===== src/rtl/lcd_cmd_arbiter.sv =====
// Two-requester arbiter in front of the LCD controller handshake.
// Round-robin per burst; each word is start, wait-done, then settle.
module lcd_cmd_arbiter #(
   parameter int DLY_W     = 18,
   parameter int SHORT_DLY = 63166,
   parameter int LONG_DLY  = 200000
) (
   input  logic       iCLK,
   input  logic       iRST_N,
   input  logic       req0_valid,
   input  logic [8:0] req0_data,
   input  logic       req0_last,
   output logic       req0_ready,
   input  logic       req1_valid,
   input  logic [8:0] req1_data,
   input  logic       req1_last,
   output logic       req1_ready,
   output logic       ctrl_Start,
   output logic       ctrl_RS,
   output logic [7:0] ctrl_DATA,
   input  logic       ctrl_Done,
   output logic       owner,
   output logic       locked,
   output logic       busy
);

   typedef enum logic [1:0] {
      S_IDLE,
      S_WAIT,
      S_DELAY
   } state_t;

   localparam logic [DLY_W-1:0] SHORT_M1 = DLY_W'(SHORT_DLY - 1);
   localparam logic [DLY_W-1:0] LONG_M1  = DLY_W'(LONG_DLY - 1);

   state_t           state_q, state_d;
   logic             owner_q, owner_d;
   logic             locked_q, locked_d;
   logic             prio_q, prio_d;
   logic             last_q, last_d;
   logic             long_q, long_d;
   logic             start_q, start_d;
   logic             rs_q, rs_d;
   logic [7:0]       data_q, data_d;
   logic [DLY_W-1:0] dly_q, dly_d;

   logic       rdy0, rdy1;
   logic [8:0] word;
   logic       wlast;

   always_ff @(posedge iCLK) begin
      if (!iRST_N) begin
         state_q  <= S_IDLE;
         owner_q  <= 1'b0;
         locked_q <= 1'b0;
         prio_q   <= 1'b0;
         last_q   <= 1'b0;
         long_q   <= 1'b0;
         start_q  <= 1'b0;
         rs_q     <= 1'b0;
         data_q   <= 8'h00;
         dly_q    <= '0;
      end else begin
         state_q  <= state_d;
         owner_q  <= owner_d;
         locked_q <= locked_d;
         prio_q   <= prio_d;
         last_q   <= last_d;
         long_q   <= long_d;
         start_q  <= start_d;
         rs_q     <= rs_d;
         data_q   <= data_d;
         dly_q    <= dly_d;
      end
   end

   // Grant: locked owner only, else the single valid one, else the pointer.
   always_comb begin
      rdy0 = 1'b0;
      rdy1 = 1'b0;
      if (iRST_N && state_q == S_IDLE) begin
         if (locked_q) begin
            rdy0 = !owner_q && req0_valid;
            rdy1 = owner_q && req1_valid;
         end else if (req0_valid && req1_valid) begin
            rdy0 = !prio_q;
            rdy1 = prio_q;
         end else begin
            rdy0 = req0_valid;
            rdy1 = req1_valid;
         end
      end
   end

   assign word  = rdy1 ? req1_data : req0_data;
   assign wlast = rdy1 ? req1_last : req0_last;

   always_comb begin
      state_d  = state_q;
      owner_d  = owner_q;
      locked_d = locked_q;
      prio_d   = prio_q;
      last_d   = last_q;
      long_d   = long_q;
      start_d  = start_q;
      rs_d     = rs_q;
      data_d   = data_q;
      dly_d    = dly_q;
      unique case (state_q)
         S_IDLE: begin
            if (rdy0 || rdy1) begin
               rs_d     = word[8];
               data_d   = word[7:0];
               last_d   = wlast;
               long_d   = !word[8] && (word[7:2] == 6'd0)
                          && (word[1:0] != 2'd0);
               owner_d  = rdy1;
               locked_d = 1'b1;
               start_d  = 1'b1;
               state_d  = S_WAIT;
            end
         end
         S_WAIT: begin
            if (ctrl_Done) begin
               start_d = 1'b0;
               dly_d   = '0;
               state_d = S_DELAY;
            end
         end
         S_DELAY: begin
            dly_d = dly_q + DLY_W'(1);
            if (dly_q == (long_q ? LONG_M1 : SHORT_M1)) begin
               state_d = S_IDLE;
               if (last_q) begin
                  locked_d = 1'b0;
                  prio_d   = !owner_q;
               end
            end
         end
         default: state_d = S_IDLE;
      endcase
   end

   assign req0_ready = rdy0;
   assign req1_ready = rdy1;
   assign ctrl_Start = start_q;
   assign ctrl_RS    = rs_q;
   assign ctrl_DATA  = data_q;
   assign owner      = owner_q;
   assign locked     = locked_q;
   assign busy       = (state_q != S_IDLE) || locked_q;

endmodule


===== config.mk =====
export PLATFORM = ihp-sg13g2
export DESIGN_NAME = lcd_cmd_arbiter
export DESIGN_NICKNAME = d
export VERILOG_FILES = /design/src/rtl/lcd_cmd_arbiter.sv
export SDC_FILE = /design/constraint.sdc
export NUM_CORES = 1
export LEC_CHECK = 0
export ABC_AREA = 1
export BUFFER_PORTS_ARGS = -buffer_cell sg13g2_buf_4
export CAP_MARGIN = 20
export CORE_MARGIN = 22
export CORE_UTILIZATION = 50
export DETAILED_ROUTE_END_ITERATION = 6
export GPL_TIMING_DRIVEN = 0
export PLACE_DENSITY = 0.8
export SKIP_LAST_GASP = 1
export SLEW_MARGIN = 10
export SYNTH_ARGS = -nofsm -noshare
export SYNTH_HDL_FRONTEND = slang
export SYNTH_SLANG_ARGS = --single-unit

===== constraint.sdc =====
create_clock -name iCLK -period 1.2 [get_ports iCLK]
set_input_delay 0.12 -clock iCLK [delete_from_list [all_inputs] [get_ports iCLK]]
set_output_delay 0.12 -clock iCLK [all_outputs]
set_load 0.05 [all_outputs]

==> results of run 1 <==
==> cells in the final DEF, fill, tap and decap left out, types with 4 or more instances in the layout <==
cell type / instances
nor2_2: 7
a22oi_1: 6
nor3_1: 7
buf_8: 6
a21oi_1: 16
a221oi_1: 8
nor2b_1: 4
buf_1: 43
o21ai_1: 26
nand2b_1: 11
dfrbpq_1: 21
inv_4: 5
buf_16: 5
inv_1: 33
nand3_1: 13
buf_4: 51
dfrbpq_2: 14
nand2_2: 4
tiehi: 35
buf_2: 8
nor2_1: 17
nor3_2: 6
nand2_1: 29
==> report_power, final <==
group	switching, uW	internal, uW
Clock	297	306
Combinational	782	646
Sequential	84.8	1810
Total	1160	2760
==> area by class of cell <==
| class | count | area (um2) |
|---|---|---|
| Clock inverter | 5 | 27.2 |
| Timing Repair Buffer | 93 | 1150 |
| Clock buffer | 11 | 145 |
| Fill cell | 274 | 1610 |
| Sequential cell | 35 | 1740 |
| Buffer | 9 | 194 |
| Multi-Input combinational cell | 170 | 1640 |
| Tie cell | 35 | 254 |
| Inverter | 35 | 221 |
==> synthesized netlist by cell type, types with 4 or more instances <==
library cell  instances  share of area, %
dfrbpq_1             35                48
buf_1                 4              0.81
inv_1                33               5.0
nand2b_1             11               2.8
nor3_1               11               2.8
a21oi_1              19               4.8
a221oi_1              8               3.3
nand3_1              13               3.3
nand2_1              31               6.3
nor2b_1               6               1.5
o21ai_1              26               6.6
nor2_1               22               4.5
a22oi_1               6               1.8
==> sequential cells by signal, summed over array words and instances (netlist names) <==
| register | cells |
|---|---|
| locked | 1 |
| owner | 1 |
| state_q | 2 |
| ctrl_RS | 1 |
| ctrl_Start | 1 |
| ctrl_DATA | 8 |
| prio_q | 1 |
| dly_q | 18 |
| last_q | 1 |
| long_q | 1 |
==> routing by layer <==
metal   vias up  part of all wire [%]  track usage, %
Metal1     1123                     -               -
Metal2     1029                    50            18.6
Metal4        0                   6.9           0.177
Metal5        -                     0               0
Metal3      116                    43            11.6
==> through the flow <==
step | hold WS, ps | cells | util, %
2_1_floorplan | 239 | 284 | -
3_3_place_gp | 290 | 323 | 63.2
3_5_place_dp | 301 | 333 | 64.2
4_1_cts | 103 | 374 | 72.5
5_1_grt | 123 | 393 | 77.0
6_report | 122 | 393 | 77.0
==> kinds of logic (layout without fill, tap and decap cells) <==
group	Yosys count	count (layout)	synth area share, %
and+or+nand+nor	111	111	26.8
AOI/OAI and AO/OA	59	59	16.5
buffers and inverters	44	153	8.44
DFF	35	35	48.1
other	1	35	0.203
==> tightest hold or removal path, cell delays in order <==
cell and delay [ps]:
buf_4 60, inv_1 40, nand3_1 40, o21ai_1 50
==> what timing repair did <==
item | in CTS | in global routing
setup endpoints to repair | 28 | 33
cloned | 0 | 0
setup buffers | 44 | 28
pin swaps | 11 | 17
gates resized for setup | 33 | 36
==> worst paths after layout <==
path           endpoint  slack, ps  cells after the start
max              long_q       -280                     13
min          state_q[0]        120                      4
max reg2reg      long_q       -280                     13
min reg2reg    dly_q[0]        310                      1
==> impl_metrics.csv, run 1 <==
group,metric,value,unit
outcome,outcome,"complete, but fails checks",
outcome,violations,"setup timing",
power,vdd_drop_max,9.34,mV
timing,fin_setup_tns,-1310,ps
clock_network,cts_buffers,9,
final_layout,area_delta_synth_final,50.8,%
clock_network,ctsHtreeMaxLevel,3,
global_routing,gr-usage-all-layers,7.35,%
yosys,syn_inst,250,
critical_path,required,1300,ps
worst_hold_path,hold_path.class,"input port to register",
timing,setup_ws,-276,ps
floorplan,die_h,128,um
routing,routedWlPerCell,23.6,um
critical_path,crit_fanout,6,
yosys,synthDistinctLibCells,25,
timing,finalClockSkew,7.78,ps
floorplan,taps,0,
yosys,synth.avg_cell_area,14.3,um2
critical_path,path_class,"register to register",
yosys,syn_area,0.00357,mm2
timing,post-route-period-util,123,%
placed_design,place_hpwl,5920,um
critical_path,r2r_start,"state_q[1]",
critical_path,crit_top_cell,"buf_16",
routing,drt_iter0_drc,179,
placed_design,gp_congestion,0.575,
worst_hold_path,min_from,"ctrl_Done",
global_routing,grt_pass1_wl,13300,um
clock_network,clock_latency,220,ps
routing,postRouteAntennaNets,0,
final_layout,drive_gt1_share,29.3,%
timing,fmaxAchievable,677,MHz
clock_network,cts_tree,"built",
placed_design,dp_slack,-533,ps
floorplan,die_area,0.0165,mm2
job,max_cap_violations,0,
timing,layout_min_cycle_time,1480,ps
global_routing,overflow,0,
timing,tightest_slew,231,ps
clock_network,path_clk_slew,50,ps
routing,drcViolationCount,0,
global_routing,antenna_found_initial,0,
timing,rsz0062_at_grt,"yes",
critical_path,worstSetupStartpointType,"register",
yosys,yosysWarnings,1,
critical_path,critPathLaunch,"state_q[1]",
critical_path,cp_top_family,"simple AND/OR/NAND/NOR gates",
placed_design,dpl_cell_area,0.00449,mm2
clock_network,cts_hold_buf,0,
routing,vias,2268,
critical_path,slowest_stage,"dfrbpq_2",
critical_path,path_buf_inv,5,
floorplan,core_area,0.00699,mm2
clock_network,max-clock-path-buffers,2,
critical_path,critical-path-max-stage-delay,200,ps
critical_path,critPathArrivalTime,1570,ps
yosys,synth_ff_type,"dfrbpq_1",
routing,first_pass_iters,4,
timing,maxSlewViolCount,0,
routing,route.metal3.wl,3970,um
global_routing,grt_pass1_vias,2126,
timing,finalHoldViolCount,0,
power,cellPowerDensity,729,mW/mm2
critical_path,path_cells,"inv_4 > nand3_1 > nor2_1 > nand2_2 > buf_8 > buf_16 > buf_16 > buf_16 > o21ai_1 > nand2_1 > nor3_2 > nand3_1 > a21oi_1",
final_layout,nets,413,
power,p_leak,0.148,uW
clock_network,root_buffer,"buf_4",
floorplan,die_w,128,um
yosys,ys_ff_latch,35,
floorplan,io_pins,40,
timing,slew_headroom,90.8,%
final_layout,antennaDiodeCount,0,
routing,metal4_length,639,um
critical_path,critPathCaptureType,"register",
global_routing,grt_max_degree,9,
power,finalPower,3920,uW
floorplan,start_util,51.1,%
floorplan,core.rowCount,22,
placed_design,io_buffers,39,
routing,wirelength,9260,um
routing,wl_metal2,4650,um
yosys,seq_area_frac_synth,48.1,%
routing,avgViaCountPerCell,5.77,
timing,drv_fanout,0,
timing,setup_viol,15,
clock_network,cts.sinks,35,
final_layout,fin_area,0.00538,mm2
Note: power is estimated with default switching activity, not from simulation.
==> run 2: changes to the inputs <==
--- a/config.mk
+++ b/config.mk
@@ -12,7 +12,7 @@
 export CORE_UTILIZATION = 50
 export DETAILED_ROUTE_END_ITERATION = 6
 export GPL_TIMING_DRIVEN = 0
-export PLACE_DENSITY = 0.8
+export PLACE_DENSITY = 0.77
 export SKIP_LAST_GASP = 1
 export SLEW_MARGIN = 10
 export SYNTH_ARGS = -nofsm -noshare
==> run 2 against run 1 <==
The run still ends with setup timing unresolved. Largest cell class unchanged. Total power shrank 0.38%. Critical path type unchanged. Sequential power is essentially flat. Sequential cell count is the same.
==> impl_metrics.csv, run 2 (synthesized netlist as in run 1, its figures left out) <==
group,metric,value,unit
outcome,outcome,"complete, but fails checks",
outcome,violations,"setup timing",
global_routing,grt_max_degree,9,
global_routing,overflow,0,
final_layout,multi_input_area,0.00164,mm2
final_layout,drive_gt1_share,29.2,%
timing,rsz0062_at_grt,"yes",
timing,fmaxAchievable,663,MHz
routing,top_layer,"Metal5",
final_layout,final_common_cell,"buf_1",
final_layout,utilization,78.8,%
routing,postRouteAntennaNets,0,
timing,post-route-period-util,126,%
routing,first_pass_iters,4,
global_routing,gr-usage-all-layers,7.33,%
timing,slew_headroom,92.3,%
routing,wirelength,9010,um
clock_network,root_buffer,"buf_4",
clock_network,cts_tree,"built",
critical_path,crit_fanout,5,
clock_network,cts_buffers,9,
critical_path,path_cells,"inv_4 > nand3_1 > nor2_1 > nand2_1 > buf_2 > buf_8 > buf_16 > buf_16 > buf_2 > buf_16 > o21ai_1 > a21oi_1 > nand3_1 > a21oi_1",
routing,drcViolationCount,0,
final_layout,nets,428,
critical_path,slowest_stage,"dfrbpq_2",
clock_network,cts_hold_buf,0,
critical_path,critPathArrivalTime,1620,ps
timing,setup_viol,14,
floorplan,die_area,0.0165,mm2
final_layout,fin_area,0.00550,mm2
placed_design,io_buffers,39,
floorplan,core.rowCount,22,
critical_path,crit_top_cell,"buf_16",
global_routing,grt_pass1_vias,2088,
critical_path,critPathCaptureType,"register",
power,vdd_drop_max,5.59,mV
critical_path,worstSetupStartpointType,"register",
final_layout,fin_cells,408,
floorplan,io_pins,40,
routing,avgViaCountPerCell,5.63,
routing,drt_iter0_drc,155,
clock_network,clock_latency,230,ps
routing,metal4_length,762,um
placed_design,dp_cells,333,
floorplan,start_util,51.1,%
routing,wl_metal2,4670,um
timing,layout_min_cycle_time,1510,ps
routing,routedWlPerCell,22.1,um
timing,drv_fanout,0,
routing,vias,2296,
critical_path,required,1310,ps
placed_design,gp_congestion,0.517,
final_layout,top_register,"dly_q",
critical_path,path_class,"register to register",
floorplan,die_w,128,um
worst_hold_path,hold_path.class,"input port to register",
timing,maxSlewViolCount,0,
final_layout,area_delta_synth_final,54.2,%
final_layout,register_area,0.00174,mm2
floorplan,taps,0,
timing,setup_ws,-309,ps
final_layout,final_cell_mix,"buf_1 (57), buf_4 (50), tiehi (35), inv_1 (32), nand2_1 (27)",
timing,tightest_slew,194,ps
final_layout,fillers,300,
critical_path,critical-path-max-stage-delay,200,ps
clock_network,path_clk_slew,50,ps
power,cellPowerDensity,710,mW/mm2
critical_path,path_buf_inv,7,
job,max_cap_violations,0,
timing,finalHoldViolCount,0,
clock_network,max-clock-path-buffers,2,
routing,route.metal3.wl,3550,um
final_layout,antennaDiodeCount,0,
placed_design,dpl_cell_area,0.00449,mm2
floorplan,core_area,0.00699,mm2
placed_design,place_hpwl,5660,um
clock_network,cts.sinks,35,
global_routing,antenna_found_initial,0,
timing,finalClockSkew,5.81,ps
critical_path,cp_top_family,"buffers and inverters",
global_routing,grt_pass1_wl,13100,um
power,p_leak,0.133,uW
clock_network,ctsHtreeMaxLevel,3,
final_layout,largest_register_ffs,18,
floorplan,die_h,128,um
-- run 2: cell count changes in the layout (fill, tap and decap cells not counted), sizes merged --
cell	change
buf	+15
-- run 2: worst min-delay path, cell delays in order --
cell	delay, ps
buf_4	60
nand2_1	40
a221oi_1	70
-- run 2: per-stage QoR --
| step | setup TNS [ps] | setup WS, ps | power (uW) | hold slack [ps] |
|---|---|---|---|---|
| after floorplan | -1560 | -211 | 2520 | 239 |
| after global placement | -1240 | -267 | 2870 | 298 |
| after detailed placement | -5050 | -501 | 2910 | 304 |
| after CTS | -498 | -187 | 3770 | 78.2 |
| after global routing | -2490 | -373 | 4070 | 94.1 |
| final | -1110 | -309 | 3910 | 101 |
-- run 2: per-layer routing --
layer / vias to the layer above / GRT usage [%]
Metal1: 1143 / -
Metal2: 1041 / 20.0
Metal3: 110 / 10.6
Metal4: 2 / 0
Metal5: - / 0
-- run 2: power breakdown --
group	switching, uW	total [uW]	internal (uW)
clock network	298	604	306
registers	81.6	1890	1810
logic	766	1420	649
-- run 2: cell type report --
cell class / count / area share, %
clock buffers: 11 / 2.64
repair buffers: 109 / 23.8
inverters: 35 / 4.12
plain buffers: 8 / 2.70
multi-input cells: 170 / 29.9
flip-flops and latches: 35 / 31.7
clock inverters: 5 / 0.495
tie cells: 35 / 4.62
-- run 2: final timing paths --
check | slack, ps | startpoint | depth (start not counted) | to
worst max-delay path | -310 | state_q[1] | 14 | long_q
worst min-delay path | 100 | req1_last | 3 | last_q
worst max register to register | -310 | state_q[1] | 14 | long_q
worst min register to register | 310 | ctrl_Start | 2 | ctrl_Start
-- run 2: repair_timing --
action,4_1_cts,5_1_grt
setup buffers,45,28
endpoints found under the setup margin,27,31
gates resized for setup,40,38
pin swaps,18,33
==> run 3: changes to the inputs <==
--- a/config.mk
+++ b/config.mk
@@ -13,6 +13,7 @@
 export DETAILED_ROUTE_END_ITERATION = 6
 export GPL_TIMING_DRIVEN = 0
 export PLACE_DENSITY = 0.77
+export REMOVE_ABC_BUFFERS = 1
 export SKIP_LAST_GASP = 1
 export SLEW_MARGIN = 10
 export SYNTH_ARGS = -nofsm -noshare
==> run 3 against run 2 <==
The flow still finishes with violations (setup timing). Critical path type unchanged. Clock skew about the same. Combinational power down 8%. Hold slack worse by 13 ps. Utilization down 2.8 points. Sequential share of layout area up 1.1 points. Critical endpoint is now last_q. Clock power down 6.1%.
==> impl_metrics.csv, run 3 (synthesized netlist as in run 1, its figures left out) <==
group,metric,value,unit
timing,maxSlewViolCount,0,
placed_design,io_buffers,39,
final_layout,fin_cells,392,
outcome,outcome,"complete, but fails checks",
clock_network,cts_tree,"built",
critical_path,critPathCaptureType,"register",
global_routing,gr-usage-all-layers,6.84,%
placed_design,gp_congestion,0.533,
floorplan,die_w,128,um
final_layout,nets,414,
power,cellPowerDensity,707,mW/mm2
final_layout,fillers,320,
floorplan,core_area,0.00699,mm2
critical_path,path_cells,"inv_2 > nor2_2 > nor2b_1 > nand2_2 > buf_8 > buf_4 > inv_8 > nor2_2 > buf_2 > buf_8 > buf_1 > a21oi_2 > a221oi_1",
critical_path,path_class,"register to register",
clock_network,cts_hold_buf,0,
floorplan,die_area,0.0165,mm2
timing,layout_min_cycle_time,1350,ps
routing,avgViaCountPerCell,5.39,
global_routing,grt_max_degree,9,
critical_path,required,1270,ps
clock_network,ctsHtreeMaxLevel,3,
final_layout,utilization,76.0,%
final_layout,antennaDiodeCount,0,
timing,setup_ws,-149,ps
final_layout,fin_area,0.00531,mm2
worst_hold_path,min_path_cells,3,
timing,post-route-period-util,112,%
timing,tightest_slew,198,ps
floorplan,die_h,128,um
routing,drt_iter0_drc,158,
routing,vias,2113,
critical_path,critical-path-max-stage-delay,220,ps
global_routing,grt_pass1_vias,2003,
global_routing,antenna_found_initial,0,
timing,drv_fanout,0,
timing,rsz0062_at_grt,"yes",
floorplan,io_pins,40,
floorplan,core.rowCount,22,
timing,slew_headroom,92.1,%
job,max_cap_violations,0,
power,p_leak,0.142,uW
critical_path,path_buf_inv,7,
final_layout,area_delta_synth_final,48.8,%
placed_design,dp_cells,331,
placed_design,place_hpwl,5570,um
clock_network,root_buffer,"buf_4",
critical_path,worstSetupStartpointType,"register",
global_routing,grt_pass1_wl,12200,um
routing,routedWlPerCell,21.8,um
timing,fin_setup_tns,-1040,ps
global_routing,overflow,0,
routing,postRouteAntennaNets,0,
clock_network,max-clock-path-buffers,2,
final_layout,final_cell_mix,"buf_4 (50), buf_1 (40), tiehi (35), inv_1 (32)",
floorplan,taps,0,
floorplan,start_util,51.1,%
critical_path,crit_fanout,5,
final_layout,largest_register_ffs,18,
clock_network,clock_latency,220,ps
final_layout,drive_gt1_share,30.6,%
routing,drcViolationCount,0,
routing,first_pass_iters,4,
critical_path,path_depth,13,
placed_design,dpl_cell_area,0.00440,mm2
timing,finalHoldViolCount,0,
critical_path,critPathArrivalTime,1420,ps
final_layout,final_common_cell,"buf_4",
power,vdd_drop_max,5.48,mV
timing,fmaxAchievable,741,MHz
clock_network,cts.sinks,35,
critical_path,cp_top_family,"buffers and inverters",
clock_network,path_clk_slew,40,ps
routing,wirelength,8560,um
outcome,violations,"setup timing",
critical_path,reg2reg_depth,13,
critical_path,slowest_stage,"dfrbpq_2",
power,finalPower,3750,uW
timing,setup_viol,16,
worst_hold_path,hold_path.class,"input port to register",
clock_network,cts_buffers,9,
timing,finalClockSkew,6.28,ps
final_layout,top_register,"dly_q",
[run 3: per-stage QoR]
stage	setup slack [ps]	hold WS, ps
after detailed placement	-779	294
after global placement	-702	293
after floorplan	-752	207
final	-149	88.2
after CTS	-119	77.4
after global routing	-209	70.0
[run 3: layout make-up]
class / instances / area (um2) / share of cell area [%]
clock inverter: 5 / 27.2 / 0.513
timing repair buffer: 103 / 1270 / 24.0
clock buffer: 9 / 131 / 2.46
multi-input combinational: 170 / 1650 / 31.0
sequential: 35 / 1740 / 32.8
inverter: 35 / 234 / 4.41
tie: 35 / 254 / 4.78
[run 3: worst reg2reg max path, stage by stage, from the launching register on]
cell and delay [ps]:
dfrbpq_2 220, inv_2 50, nor2_2 60, nor2b_1 60
nand2_2 60, buf_8 90, buf_4 100, inv_8 30
nor2_2 100, buf_2 110, buf_8 70, buf_1 80
a21oi_2 40, a221oi_1 150
[run 3: what timing repair did]
item / CTS / global route
endpoints found under the setup margin: 33 / 32
resized for setup: 40 / 47
setup buffers: 33 / 25
pin swaps: 17 / 28
[run 3: report_power, final]
part	total (uW)	switching [uW]	internal [uW]
Clock	567	280	287
Combinational	1300	727	572
Sequential	1890	82.5	1810
Total	3750	1090	2670
[run 3: layer usage]
| layer | GRT usage [%] | up-vias | wire (um) |
|---|---|---|---|
| Metal4 | 0.236 | 0 | 457 |
| Metal3 | 10.4 | 76 | 3570 |
| Metal2 | 17.7 | 923 | 4530 |
| Metal5 | 0 | - | 0 |
| Metal1 | - | 1114 | - |
[run 3: final timing paths]
path | slack (ps) | end | startpoint
worst min-delay path | 90 | dly_q[16] | iRST_N
worst min register to register | 300 | ctrl_Start | ctrl_Start
worst max register to register | -150 | last_q | locked
worst max-delay path | -150 | last_q | locked
